<file path="config.mk">
export PLATFORM = asap7
export DESIGN_NAME = multicycle_ctrl_fsm
export DESIGN_NICKNAME = d
export VERILOG_FILES = /design/src/rtl/multicycle_ctrl_fsm.sv
export SDC_FILE = /design/constraint.sdc
export NUM_CORES = 1
export LEC_CHECK = 0
export BUFFER_PORTS_ARGS = -buffer_cell BUFx2_ASAP7_75t_R
export CORE_ASPECT_RATIO = 1.25
export CORE_MARGIN = 3
export CORE_UTILIZATION = 60
export CORNER = TC
export DETAILED_ROUTE_END_ITERATION = 10
export GPL_TIMING_DRIVEN = 0
export PLACE_DENSITY = 0.9
export SLEW_MARGIN = 30
export SYNTH_ARGS = -nofsm -noshare
export SYNTH_HDL_FRONTEND = slang
export SYNTH_SLANG_ARGS = --single-unit
export TNS_END_PERCENT = 1
</file>
<file path="constraint.sdc">
# times in ps, capacitances in fF
create_clock -name CLK -period 910 [get_ports CLK]
set_clock_uncertainty 15 [all_clocks]
set_input_delay 91 -clock CLK [delete_from_list [all_inputs] [get_ports CLK]]
set_output_delay 91 -clock CLK [all_outputs]
set_load 3 [all_outputs]
</file>
<file path="src/rtl/multicycle_ctrl_fsm.sv">
// multicycle_ctrl_fsm
//   Multi-cycle sequencer for the RV32I core. It walks each instruction through
//   fetch, decode, execute, memory and write-back so that a single memory port
//   and a single ALU serve every step.
//
// Build option:
//   ILLEGAL_TRAP_EN  defined   -> unknown opcodes park the FSM in TRAP until rst;
//                                 the Trap output is present.
//                    undefined -> unknown opcodes retire as a NOP (PC+4, no writes).
//
// Ports:
//   CLK, rst       clock; synchronous active-high reset
//   Run            allow new fetches
//   Opcode/Funct3/Funct7  instruction register fields
//   Mem_Ready      memory completes the current request this cycle
//   Branch_Cond    datapath comparison result for the current branch
//   MEM_*          memory request, address select and store enable
//   IR_Wr_En, Reg_Wr_En, Src_to_Reg   IR latch, RegFile write and its source
//   ALU_Src1_Sel, ALU_Src2_Sel, Sub, ALU_Ctrl   ALU operand and operation select
//   PC_Wr_En, PC_Sel   one strobe per retired instruction and next-PC source
//   Busy           high whenever an instruction is in flight
//   Trap           (ILLEGAL_TRAP_EN only) illegal opcode seen
//   Retired        retired-instruction count, wraps
//
// state     | meaning
// ----------+----------------------------------------------------------
// S_FETCH   | request instruction word at PC, latch IR on Mem_Ready
// S_DECODE  | classify the opcode
// S_EXECUTE | ALU operation; branches resolve and retire here
// S_MEM     | data access at ALU result; stores retire here
// S_WB      | RegFile write and PC update
// S_TRAP    | illegal opcode, held until rst
module multicycle_ctrl_fsm #(
    parameter int ALU_DECODER_IN = 3,
    parameter int CNT_W          = 32
) (
    input  logic                      CLK,
    input  logic                      rst,
    input  logic                      Run,
    input  logic [6:0]                Opcode,
    input  logic [2:0]                Funct3,
    input  logic [6:0]                Funct7,
    input  logic                      Mem_Ready,
    input  logic                      Branch_Cond,
    output logic                      MEM_Req,
    output logic                      MEM_Addr_Sel,
    output logic                      MEM_Wr_En,
    output logic                      IR_Wr_En,
    output logic                      Reg_Wr_En,
    output logic [1:0]                Src_to_Reg,
    output logic                      ALU_Src1_Sel,
    output logic                      ALU_Src2_Sel,
    output logic                      Sub,
    output logic [ALU_DECODER_IN-1:0] ALU_Ctrl,
    output logic                      PC_Wr_En,
    output logic [1:0]                PC_Sel,
    output logic                      Busy,
`ifdef ILLEGAL_TRAP_EN
    output logic                      Trap,
`endif
    output logic [CNT_W-1:0]          Retired
);

    typedef enum logic [2:0] {
        S_FETCH, S_DECODE, S_EXECUTE, S_MEM, S_WB, S_TRAP
    } state_e;

    typedef enum logic [3:0] {
        K_OP, K_OPIMM, K_LUI, K_AUIPC, K_JAL, K_JALR,
        K_BRANCH, K_LOAD, K_STORE, K_NOP, K_ILL
    } kind_e;

    state_e            state_q, state_d;
    kind_e             kind_q, kind_d;
    logic              fetch_pend_q, fetch_pend_d;
    logic              rst_seen_q, rst_seen_d;
    logic [CNT_W-1:0]  retired_q, retired_d;

    logic              alu_src1, alu_src2, alu_sub, drive_alu;
    logic [2:0]        alu_op;
    logic              unused_funct7;

    assign unused_funct7 = ^{Funct7[6], Funct7[4:0]};

    function automatic kind_e classify(input logic [6:0] op);
        case (op)
            7'h33:        return K_OP;
            7'h13:        return K_OPIMM;
            7'h37:        return K_LUI;
            7'h17:        return K_AUIPC;
            7'h6F:        return K_JAL;
            7'h67:        return K_JALR;
            7'h63:        return K_BRANCH;
            7'h03:        return K_LOAD;
            7'h23:        return K_STORE;
            7'h0F, 7'h73: return K_NOP;
`ifdef ILLEGAL_TRAP_EN
            default:      return K_ILL;
`else
            default:      return K_NOP;
`endif
        endcase
    endfunction

    // ALU selection depends only on the instruction class; it is held through
    // MEM and WB so the address / result stay valid without an ALU output register.
    always_comb begin
        alu_src1 = 1'b0;
        alu_src2 = 1'b0;
        alu_sub  = 1'b0;
        alu_op   = 3'b000;
        case (kind_q)
            K_OP: begin
                alu_op  = Funct3;
                alu_sub = Funct7[5] & ((Funct3 == 3'b000) || (Funct3 == 3'b101));
            end
            K_OPIMM: begin
                alu_src2 = 1'b1;
                alu_op   = Funct3;
                alu_sub  = Funct7[5] & (Funct3 == 3'b101);
            end
            K_LOAD, K_STORE, K_JALR: alu_src2 = 1'b1;
            K_AUIPC, K_JAL: begin
                alu_src1 = 1'b1;
                alu_src2 = 1'b1;
            end
            K_BRANCH: begin
                // BEQ/BNE compare by subtraction, BLT/BGE via SLT, BLTU/BGEU via SLTU
                alu_sub = 1'b1;
                case (Funct3[2:1])
                    2'b10:   alu_op = 3'b010;
                    2'b11:   alu_op = 3'b011;
                    default: alu_op = 3'b000;
                endcase
            end
            default: ;
        endcase
    end

    always_comb begin
        state_d      = state_q;
        kind_d       = kind_q;
        fetch_pend_d = 1'b0;
        rst_seen_d   = rst;
        drive_alu    = 1'b0;
        MEM_Req      = 1'b0;
        MEM_Addr_Sel = 1'b0;
        MEM_Wr_En    = 1'b0;
        IR_Wr_En     = 1'b0;
        Reg_Wr_En    = 1'b0;
        Src_to_Reg   = 2'b00;
        ALU_Src1_Sel = 1'b0;
        ALU_Src2_Sel = 1'b0;
        Sub          = 1'b0;
        ALU_Ctrl     = '0;
        PC_Wr_En     = 1'b0;
        PC_Sel       = 2'b00;
        Busy         = 1'b0;

        case (state_q)
            S_FETCH: begin
                // A started fetch is never abandoned when Run drops; the cycle
                // right after reset never issues a request.
                if (!rst_seen_q && (Run || fetch_pend_q)) begin
                    MEM_Req = 1'b1;
                    if (Mem_Ready) begin
                        IR_Wr_En = 1'b1;
                        state_d  = S_DECODE;
                    end else begin
                        fetch_pend_d = 1'b1;
                    end
                end
            end
            S_DECODE: begin
                kind_d = classify(Opcode);
`ifdef ILLEGAL_TRAP_EN
                state_d = (kind_d == K_ILL) ? S_TRAP : S_EXECUTE;
`else
                state_d = S_EXECUTE;
`endif
            end
            S_EXECUTE: begin
                drive_alu = 1'b1;
                case (kind_q)
                    K_BRANCH: begin
                        PC_Wr_En = 1'b1;
                        PC_Sel   = Branch_Cond ? 2'b01 : 2'b00;
                        state_d  = S_FETCH;
                    end
                    K_LOAD, K_STORE: state_d = S_MEM;
                    default:         state_d = S_WB;
                endcase
            end
            S_MEM: begin
                drive_alu    = 1'b1;
                MEM_Req      = 1'b1;
                MEM_Addr_Sel = 1'b1;
                MEM_Wr_En    = (kind_q == K_STORE);
                if (Mem_Ready) begin
                    if (kind_q == K_STORE) begin
                        PC_Wr_En = 1'b1;
                        state_d  = S_FETCH;
                    end else begin
                        state_d = S_WB;
                    end
                end
            end
            S_WB: begin
                drive_alu = 1'b1;
                PC_Wr_En  = 1'b1;
                state_d   = S_FETCH;
                case (kind_q)
                    K_OP, K_OPIMM, K_AUIPC: Reg_Wr_En = 1'b1;
                    K_LOAD: begin
                        Reg_Wr_En  = 1'b1;
                        Src_to_Reg = 2'b01;
                    end
                    K_JAL: begin
                        Reg_Wr_En  = 1'b1;
                        Src_to_Reg = 2'b10;
                        PC_Sel     = 2'b01;
                    end
                    K_JALR: begin
                        Reg_Wr_En  = 1'b1;
                        Src_to_Reg = 2'b10;
                        PC_Sel     = 2'b10;
                    end
                    K_LUI: begin
                        Reg_Wr_En  = 1'b1;
                        Src_to_Reg = 2'b11;
                    end
                    default: ;
                endcase
            end
            default: ;
        endcase

        if (drive_alu) begin
            ALU_Src1_Sel = alu_src1;
            ALU_Src2_Sel = alu_src2;
            Sub          = alu_sub;
            ALU_Ctrl     = ALU_DECODER_IN'(alu_op);
        end

        Busy = (state_q != S_FETCH) || MEM_Req;

        // Outputs are quiet for the whole reset cycle, whatever state it interrupts.
        if (rst) begin
            MEM_Req      = 1'b0;
            MEM_Addr_Sel = 1'b0;
            MEM_Wr_En    = 1'b0;
            IR_Wr_En     = 1'b0;
            Reg_Wr_En    = 1'b0;
            Src_to_Reg   = 2'b00;
            ALU_Src1_Sel = 1'b0;
            ALU_Src2_Sel = 1'b0;
            Sub          = 1'b0;
            ALU_Ctrl     = '0;
            PC_Wr_En     = 1'b0;
            PC_Sel       = 2'b00;
            Busy         = 1'b0;
        end

        retired_d = retired_q + CNT_W'(PC_Wr_En);
    end

    always_ff @(posedge CLK) begin
        if (rst) begin
            state_q      <= S_FETCH;
            kind_q       <= K_NOP;
            fetch_pend_q <= 1'b0;
            retired_q    <= '0;
        end else begin
            state_q      <= state_d;
            kind_q       <= kind_d;
            fetch_pend_q <= fetch_pend_d;
            retired_q    <= retired_d;
        end
        rst_seen_q <= rst_seen_d;
    end

    assign Retired = rst ? '0 : retired_q;
`ifdef ILLEGAL_TRAP_EN
    assign Trap = !rst && (state_q == S_TRAP);
`endif

endmodule
</file>
Word level (Yosys, flattened, before mapping)
Cells that the tools add are included.
{"block": "totals", "register_bits": 41, "out_inout_bits": 49}
{"block": "classes", "n_addsub": 1, "n_eq_ne": 27, "mux": 51, "bitwise": 4, "reduce_logical": 19}
{"op": "4-bit one-hot mux with 9 select lines", "count": 1}
{"op": "32-bit by 1-bit adder with 32-bit output", "count": 1}
{"op": "32-bit two-way mux", "count": 1}
{"op": "1-bit two-way mux", "count": 30}
{"op": "7-bit by 6-bit == test with 1-bit output, second input constant", "count": 3}
{"op": "7-bit == test, second input constant", "count": 3}
{"op": "3-bit two-way mux", "count": 6}
{"op": "4-bit by 3-bit == test with 1-bit output, second input constant", "count": 4}
{"op": "3-bit one-hot mux with 5 select lines", "count": 1}
{"op": "7-bit by 5-bit == test with 1-bit output, second input constant", "count": 2}
{"op": "2-bit one-hot mux with 2 select lines", "count": 3}
{"op": "3-bit one-hot mux with 2 select lines", "count": 2}
{"op": "4-bit by 2-bit == test with 1-bit output, second input constant", "count": 2}
{"op": "2-bit OR reduction", "count": 4}
{"op": "7-bit by 2-bit == test with 1-bit output, second input constant", "count": 1}
{"op": "7-bit OR reduction", "count": 1}
{"op": "3-bit by 2-bit == test with 1-bit output, second input constant", "count": 2}
{"op": "3-bit == test, second input constant", "count": 2}
{"op": "3-bit logical NOT", "count": 2}
{"op": "2-bit two-way mux", "count": 3}
{"op": "2-bit != test, second input constant", "count": 3}
{"op": "1-bit one-hot mux with 3 select lines", "count": 2}
{"op": "2-bit one-hot mux with 3 select lines", "count": 1}
{"op": "3-bit OR reduction", "count": 2}
{"op": "15 further kinds", "count": 20}

Depth between registers and ports, before layout
Gate-level depths: netlist of the first run.
{"block": "logic_depth", "depth_word": 6, "depth_mapped": 9}

Worst setup path after synthesis of the first run
OpenSTA, ideal clock, no wires.
{"block": "synth_path", "path_kind": "input to output", "start": "in rst", "end": "out PC_Wr_En", "arrival_ps": 277.6, "t_required_ps": 804.0, "path_slack_ps": 526.4, "stages": 6, "n_path_buf": 1, "cell_sequence": "BUFx3 INVx1 AND3x1 OAI21x1 AND2x2 INVx1"}
{"block": "synth_via", "elab_chain_len": 1}
{"element": "from (decl)", "line_no": "38", "rtl": "input logic rst,"}
{"element": "1-bit two-way mux", "line_no": "248", "rtl": "if (rst) begin"}
{"element": "to (decl)", "line_no": "55", "rtl": "output logic PC_Wr_En,"}
No other way between the ends.

Final worst setup path of the first run
Same ends and word-level chain as after synthesis.

==> results.tsv, run 1 <==
metric	value	unit
status	completed	
detail-route-antenna-nets	0	
ys_seq_area_share	29.36	%
reg2reg_depth	6	
relSlewSlack	71.82	%
p_seq_share	48.0	%
clock-sinks	41	
finalInstanceArea	47.94	µm²
rsz0062_at_grt	no	
async_reset_ff_share	0	%
cts_setup_buffers	0	
yosysTopAreaCellShare	29.36	%
period_needed	447.6	ps
numCtsBuffers	5	
rows	33	
pwr-share-clk	21.8	%
diodes	0	
syn_area_per_cell	0.1174	µm²
start_util	62.23	%
ys_warn_count	1	
cp.arrival	342	ps
crit_start	rst	
drv_cap	0	
p_sw_share	33.99	%
crit_end	PC_Wr_En	
yosys.cell_types.count	34	
power_per_cell_area	2580	nW/µm²
gr-total-overflow	0	
synth_nets	369	
finalMaxSlewViolations	0	
cp.required	804	ps
r2r_setup_slack	545	ps
critPathKind	in -> out	
synthTopCellsByArea	DFFHQNx1, NOR2x1, AND3x1	
grt_max_degree	13	
fin_setup_tns	0	ps
synth_top_area_cell	DFFHQNx1	
die_w	13.37	µm
power_leakage	46.45	nW
clk_pin_slew	37	ps
clockRootBuffer	BUFx2	
crit-reg2reg-launch	retired_q[11]$_SDFF_PP0_	
finalHoldViolCount	0	
ys_ff_latch	41	
dp.final_hpwl	762.2	µm
fp.dieH	15.21	µm
wl_m2	308	µm
cts_tree	done	
fin_nets	440	
max_freq	2234	MHz
crit_fanout	8	
min-delay-path-class	in -> reg	
htreeDepth	2	
drt-total-wl	933	µm
p_int	0.08159	mW
worst_pin_slew	90.18	ps
grt_pass1_vias	3087	
netlist_area	40.72	µm²
worst_setup_path_start_kind	input pin	
coreArea	65.44	µm²
ctsHoldBuffers	0	
area_delta_synth_final	17.72	%
post-synth-top-count-cell	NOR2x1	
port_buffers	64	
vias	3273	
drtIter0Drc	96	
fillers	359	
vdd_drop_max	765.5	µV
reg2reg_to	retired_q[24]$_SDFF_PP0_	
ys.flop_type	DFFHQNx1	
dieArea	203.3	µm²
grt_pass1_wl	1479	µm
cts_resized	0	
wl_m3	446	µm
grt_use_total	5.482	%
clock_latency	55	ps
p_sw	0.04204	mW
avgRoutedWirePerCell	1.924	µm
cts_max_path_buffers	2	
timing.final.crit_share	49.19	%
wl_m4	141	µm
synth_commonest_cells	NOR2x1, DFFHQNx1, AND3x1, OR3x1, INVx1	
io_pins	71	
combPwrFrac	30.1	%
gp_congestion	0.5826	
end_kind	output port	
drive_gt1_share	35.56	%
viasPerCell	6.748	
drcViolationCount	0	
syn_inst	347	
first_pass_iters	4	
setup_viol	0	
dpl_cell_area	47.31	µm²
per-stage QoR:
stage / total power [mW] / setup WS [ps] / hold slack, ps / instances / util, %
2_1_floorplan: 0.09274 / 526.4 / 55.05 / 347 / -
3_3_place_gp: 0.09869 / 460.5 / 57.14 / 477 / 72.30
3_5_place_dp: 0.09915 / 461.3 / 58.49 / 477 / 72.30
4_1_cts: 0.1237 / 461.1 / 17.97 / 485 / 73.26
5_1_grt: 0.1273 / 449.8 / 14.40 / 485 / 73.26
6_report: 0.1237 / 462.4 / 18.14 / 485 / 73.26
worst max-delay path, cell delays in order:
cell	delay, ps
BUFx2	17
BUFx3	28
INVx1	31
AND3x1	46
OAI21x1	39
AND2x2	41
INVx1	17
BUFx2	26
cell usage in the layout (no fill, tap or decap), drive strengths merged:
cell type and instances:
AND2 15, AND3 32, AND4 11, AND5 1
AO21 19, AO22 1, AO221 1, AO32 1
AOI21 11, AOI211 1, AOI22 1, BUF 92
DFFHQN 41, INV 27, NAND2 16, NOR2 44
NOR3 2, OA21 9, OA211 7, OAI21 20
OR2 11, OR3 29, OR4 12, OR5 5
XNOR2 7, XOR2 3
how the worst min path moves through the flow:
stage,from,end,slack (ps),cells after the start
after floorplan,retired_q[20]$_SDFF_PP0_,retired_q[20]$_SDFF_PP0_,55,2
after global placement,retired_q[20]$_SDFF_PP0_,retired_q[20]$_SDFF_PP0_,57,2
after detailed placement,retired_q[20]$_SDFF_PP0_,retired_q[20]$_SDFF_PP0_,58,2
after CTS,rst,rst_seen_q$_DFF_P_,18,1
after global routing,rst,rst_seen_q$_DFF_P_,14,1
final,rst,rst_seen_q$_DFF_P_,18,1
sequential cells by signal, summed over array words and instances (netlist names):
signal and count:
state_q 3, rst_seen_q 1, retired_q 32, kind_q 4, fetch_pend_q 1
logic make-up after synthesis:
group                     share of synthesized area [%]
xor gates and xnor gates                          3.974
and+or+nand+nor                                   40.24
buffers and inverters                             7.304
DFF                                               29.36
AOI/OAI and AO/OA                                 19.12
power groups by stage:
stage / Clock, mW / Combinational, mW / Sequential (mW)
finish: 0.0270 / 0.0373 / 0.0594
global route: 0.0288 / 0.0389 / 0.0596
CTS: 0.0271 / 0.0372 / 0.0594
detailed placement: 0 / 0.0372 / 0.0620
global placement: 0 / 0.0367 / 0.0620
floorplan: 0 / 0.0311 / 0.0616
metal layers:
metal  share of wire [%]  global-route usage [%]
M4                    15                   4.127
M6                     0                       0
M7                     0                       0
M5                   4.0                   1.761
M3                    48                   11.10
M2                    33                   9.799
cell type report:
cell class	count	area, µm²	area share [%]
buffer	21	1.837	3.832
sequential	41	11.96	24.94
clock inverter	1	0.07290	0.1521
inverter	26	1.137	2.372
timing repair buffer	64	4.666	9.732
clock buffer	7	0.5540	1.156
multi-input combinational	259	25.79	53.80
tap	66	1.925	4.015
Note: power is estimated with default switching activity, not from simulation.
==> run 2, diff against run 1 <==
CORE_UTILIZATION = 55   (was 60)
PLACE_DENSITY = 0.84   (was 0.9)
clock period = 420 ps   (was 910 ps; I/O delays follow)
==> results.tsv, run 2 (synthesized netlist as in run 1, its figures left out) <==
metric	value	unit	change
gr-total-overflow	0		unchanged
slowest_delay	54	ps	was 46 ps
timing.final.crit_share	94.04	%	
fp.dieH	15.62	µm	was 15.21 µm
clockRootBuffer	BUFx2		unchanged
fin_setup_tns	0	ps	unchanged
drtIter0Drc	99		was 96
final_core_util	68.60	%	was 73.26%
status	completed		unchanged
vias	3361		was 3,273
p_sw	0.09046	mW	was 0.04204 mW
grt_use_total	5.247	%	was 5.482%
htreeDepth	2		unchanged
rsz0062_at_grt	no		unchanged
dp.final_hpwl	777.7	µm	was 762.2 µm
gp_congestion	0.5745		was 0.5826
cp.arrival	338	ps	was 342 ps
diodes	0		unchanged
detail-route-antenna-nets	0		unchanged
regMostFlops	retired_q		unchanged
critPathKind	reg -> out		was in -> out
whs	5.035	ps	was 18.14 ps
die_w	13.70	µm	was 13.37 µm
rows	34		was 33
area_delta_synth_final	18.58	%	was 17.72%
end_kind	output port		unchanged
power_per_cell_area	5545	nW/µm²	was 2580 nW/µm²
cts_tree	done		unchanged
cts_max_path_buffers	2		unchanged
worst_pin_slew	88.44	ps	was 90.18 ps
grt_max_degree	13		unchanged
drv_cap	0		unchanged
finalInstanceArea	48.29	µm²	was 47.94 µm²
clk_pin_slew	35	ps	was 37 ps
dieArea	213.9	µm²	was 203.3 µm²
max_freq	2532	MHz	
cp.required	363	ps	was 804 ps
fillers	423		was 359
setup_viol	0		unchanged
io_pins	71		unchanged
combPwrFrac	30.2	%	was 30.1%
coreArea	70.39	µm²	was 65.44 µm²
reg_top3	retired_q x32, kind_q x4, state_q x3		unchanged
clock_latency	56	ps	was 55 ps
port_buffers	64		unchanged
cts_setup_buffers	0		unchanged
p_int	0.1773	mW	was 0.08159 mW
finalMaxSlewViolations	0		unchanged
period_needed	395.0	ps	
p_sw_share	33.78	%	was 33.99%
relSlewSlack	72.36	%	was 71.82%
fin_total_pwr	0.2678	mW	was 0.1237 mW
finalHoldViolCount	0		unchanged
critical-path-top-delay-family	buffers and inverters		unchanged
grt_pass1_vias	3067		was 3,087
final_common_cell	BUFx2		unchanged
drive_gt1_share	36.17	%	was 35.56%
crit_slowest_cell	DFFHQNx1		was AND3x1
grt_pass1_wl	1494	µm	was 1479 µm
drt-total-wl	956	µm	was 933 µm
drcViolationCount	0		unchanged
dpl_cell_area	47.37	µm²	was 47.31 µm²
first_pass_iters	4		unchanged
pwr-share-clk	21.7	%	was 21.8%
numCtsBuffers	5		unchanged
crit_chain	BUFx3 -> INVx1 -> AND3x1 -> OAI21x1 -> AND2x2 -> INVx1 -> BUFx2		was BUFx2 -> BUFx3 -> INVx1 -> AND3x1 -> OAI21x1 -> AND2x2 -> INVx1 -> BUFx2
viasPerCell	6.845		was 6.748
path_buf_inv	4		was 5
power_leakage	46.72	nW	was 46.45 nW
cts_resized	0		unchanged
cp_common_cell	INVx1		
fin_nets	444		was 440
start_util	57.85	%	was 62.23%
most-common-layout-cells	BUFx2, NOR2x1, DFFHQNx1		unchanged
avgRoutedWirePerCell	1.947	µm	was 1.924 µm
p_seq_share	48.0	%	about the same
vdd_drop_max	2002	µV	was 765.5 µV
crit_fanout	9		was 8
largest_reg_flops	32		unchanged
clock-sinks	41		unchanged
min-delay-path-class	in -> reg		unchanged
worst_setup_path_start_kind	register		was input pin
## run 2: cell count changes in the layout (fill, tap and decap cells not counted)
cell / previous run / this run
BUFx2: 84 / 88
## run 2: worst min-delay path, cell delays in order
cell and delay [ps]:
BUFx2 15, BUFx2 18, BUFx2 18
## run 2: area by class of cell
cell class / instances / area, µm² / area share, %
clock buffer: 7 / 0.5540 / 1.147
timing repair buffer: 68 / 4.957 / 10.27
sequential: 41 / 11.96 / 24.76
buffer: 21 / 1.837 / 3.804
inverter: 26 / 1.137 / 2.355
multi-input combinational: 259 / 25.79 / 53.41
tap: 68 / 1.983 / 4.106
clock inverter: 1 / 0.07290 / 0.1510
## run 2: metal layers
layer  GRT usage (%)  vias to the layer above  wire, µm
M2             9.151                     1798       310
M3             11.19                      179       476
M5             1.410                        0        31
M1                 -                     1354         -
M6                 0                        0         0
M7                 0                        -         0
M4             3.722                       30       137
## run 2: power groups by stage
stage	logic (mW)	clock network, mW	registers (mW)
floorplan	0.0674	0	0.133
global placement	0.0797	0	0.134
detailed placement	0.0802	0	0.134
CTS	0.0810	0.0585	0.129
global route	0.0852	0.0614	0.129
finish	0.0809	0.0582	0.129
## run 2: worst paths after layout
| check | slack (ps) | end | startpoint | depth (start not counted) |
|---|---|---|---|---|
| max reg2reg | 55 | retired_q[27]$_SDFF_PP0_ | retired_q[11]$_SDFF_PP0_ | 6 |
| max | 25 | PC_Wr_En | state_q[1]$_SDFFE_PP0P_ | 7 |
| min | 5 | rst_seen_q$_DFF_P_ | rst | 3 |
| min reg2reg | 58 | retired_q[20]$_SDFF_PP0_ | retired_q[20]$_SDFF_PP0_ | 2 |
## run 2: what timing repair did
item	CTS	global route
endpoints found under the hold margin	2	0
setup endpoints to repair	0	0
hold buffers	4	0
## run 2: stage by stage
step / instances / setup WS, ps
after floorplan: 347 / 78.84
after global placement: 479 / 52.45
after detailed placement: 479 / 52.82
after CTS: 491 / 25.41
after global routing: 491 / 12.88
final: 491 / 25.05
==> run 3, diff against run 2 <==
clock period = 380 ps   (was 420 ps; I/O delays follow)
==> results.tsv, run 3 (synthesized netlist as in run 1, its figures left out) <==
metric	value	unit	change
p_seq_share	48.0	%	about the same
power_per_cell_area	6111	nW/µm²	was 5545 nW/µm²
rows	34		unchanged
clock_latency	56	ps	about the same
start_util	57.85	%	unchanged
p_sw	0.1000	mW	was 0.09046 mW
crit_chain	BUFx3 -> INVx1 -> AND3x1 -> OAI21x1 -> AND2x2 -> INVx1 -> BUFx2		unchanged
diodes	0		unchanged
gp_congestion	0.5745		unchanged
die_w	13.70	µm	unchanged
relSlewSlack	73.60	%	was 72.36%
avgRoutedWirePerCell	1.951	µm	was 1.947 µm
dpl_cell_area	47.37	µm²	unchanged
dieArea	213.9	µm²	unchanged
first_pass_iters	4		unchanged
finalInstanceArea	48.45	µm²	was 48.29 µm²
fin_ws	15.00	ps	was 25.05 ps
coreArea	70.39	µm²	unchanged
rsz0062_at_grt	no		unchanged
worst_setup_path_start_kind	register		unchanged
grt_pass1_wl	1502	µm	was 1494 µm
largest_reg_flops	32		unchanged
htreeDepth	2		unchanged
period_needed	365.0	ps	
port_buffers	64		unchanged
stdcell_count	493		was 491
clock-sinks	41		unchanged
area_delta_synth_final	18.98	%	was 18.58%
clk_pin_slew	41	ps	was 35 ps
most-common-layout-cells	BUFx2, NOR2x1, DFFHQNx1		unchanged
power_leakage	47.00	nW	was 46.72 nW
crit-reg2reg-launch	retired_q[11]$_SDFF_PP0_		unchanged
crit_slowest_cell	DFFHQNx1		unchanged
fillers	416		was 423
place_inst	479		unchanged
fin_setup_tns	0	ps	unchanged
timing.final.crit_share	96.05	%	
reg2reg_to	retired_q[27]$_SDFF_PP0_		unchanged
fin_total_pwr	0.2961	mW	was 0.2678 mW
setup_viol	0		unchanged
critical-path-top-delay-family	buffers and inverters		unchanged
cts_resized	0		unchanged
wl_m2	312	µm	was 310 µm
final_common_cell	BUFx2		unchanged
drv_cap	0		unchanged
vdd_drop_max	2210	µV	was 2002 µV
crit_fanout	9		unchanged
grt_use_total	5.266	%	was 5.247%
whs	4.424	ps	was 5.035 ps
worst_pin_slew	84.49	ps	was 88.44 ps
cp.arrival	312	ps	was 338 ps
vias	3357		was 3,361
viasPerCell	6.809		was 6.845
highest_layer	M5		unchanged
reg_top3	retired_q x32, kind_q x4, state_q x3		unchanged
cp_num_cells	7		unchanged
regMostFlops	retired_q		unchanged
crit_end	PC_Wr_En		unchanged
pre_cts_ws	16.82	ps	was 52.82 ps
drtIter0Drc	89		was 99
combPwrFrac	30.3	%	was 30.2%
finalHoldViolCount	0		unchanged
grt_pass1_vias	3087		was 3,067
wl_m3	480	µm	was 476 µm
drt-total-wl	962	µm	was 956 µm
io_pins	71		unchanged
gr-total-overflow	0		unchanged
path_buf_inv	4		unchanged
cp_common_cell	INVx1		unchanged
final_core_util	68.83	%	was 68.60%
drive_gt1_share	36.47	%	was 36.17%
multi_input_area	25.79	µm²	unchanged
cp.required	327	ps	was 363 ps
min-delay-path-class	in -> reg		unchanged
reg2reg_depth	6		unchanged
p_sw_share	33.77	%	was 33.78%
drcViolationCount	0		unchanged
max_freq	2740	MHz	
cts_tree	done		unchanged
critPathKind	reg -> out		unchanged
dp.final_hpwl	777.7	µm	unchanged
end_kind	output port		unchanged
seq_area	11.96	µm²	unchanged
clockRootBuffer	BUFx2		unchanged
p_int	0.1960	mW	was 0.1773 mW
crit_start	state_q[1]$_SDFFE_PP0P_		unchanged
pwr-share-clk	21.7	%	about the same
r2r_setup_slack	16	ps	was 55 ps
wl_m4	138	µm	was 137 µm
detail-route-antenna-nets	0		unchanged
fp.dieH	15.62	µm	unchanged
grt_max_degree	13		unchanged
numCtsBuffers	5		unchanged
cts_max_path_buffers	2		unchanged
finalMaxSlewViolations	0		unchanged
fin_nets	446		was 444
status	completed		unchanged
slowest_delay	54	ps	about the same
[run 3: cell count changes in the layout (fill, tap and decap cells not counted), sizes merged]
cell,change
BUF,+2
[run 3: repair_timing]
| item | CTS | global route |
|---|---|---|
| hold buffers | 5 | 0 |
| setup buffers | 1 | 0 |
| hold endpoints to repair | 2 | 0 |
| endpoints found under the setup margin | 1 | 0 |
[run 3: worst register-to-register path: cells and delay by family (launching register included)]
family,cells,stage delay [ps]
AOI/OAI and AO/OA,2,63
DFF,1,77
and+or+nand+nor,4,200
[run 3: worst min path at each step]
stage	from	endpoint	slack [ps]	cells past startpoint
floorplan	rst	rst_seen_q$_DFF_P_	12	0
global placement	rst	rst_seen_q$_DFF_P_	30	1
detailed placement	rst	rst_seen_q$_DFF_P_	30	1
CTS	Opcode[0]	kind_q[0]$_SDFFE_PP1P_	4	4
global route	Opcode[0]	kind_q[0]$_SDFFE_PP1P_	2	4
finish	Opcode[0]	kind_q[0]$_SDFFE_PP1P_	4	4
[run 3: power by group through the flow]
| stage | clock [mW] | sequential, mW | combinational, mW |
|---|---|---|---|
| after floorplan | 0 | 0.148 | 0.0745 |
| after global placement | 0 | 0.148 | 0.0880 |
| after detailed placement | 0 | 0.148 | 0.0886 |
| after CTS | 0.0646 | 0.142 | 0.0897 |
| after global routing | 0.0677 | 0.143 | 0.0943 |
| final | 0.0643 | 0.142 | 0.0896 |
[run 3: cell type report]
class                      instances  share of cell area [%]
multi-input combinational        259                   53.24
clock inverter                     1                  0.1505
timing repair buffer              70                   10.56
inverter                          26                   2.347
sequential                        41                   24.68
clock buffer                       7                   1.144
buffer                            21                   3.792
tap                               68                   4.093
[run 3: per-layer routing]
metal / GRT usage [%] / vias to the layer above
M1: - / 1358
M2: 9.134 / 1780
M3: 11.29 / 187
M4: 3.722 / 32
M5: 1.410 / 0
M6: 0 / 0
M7: 0 / -
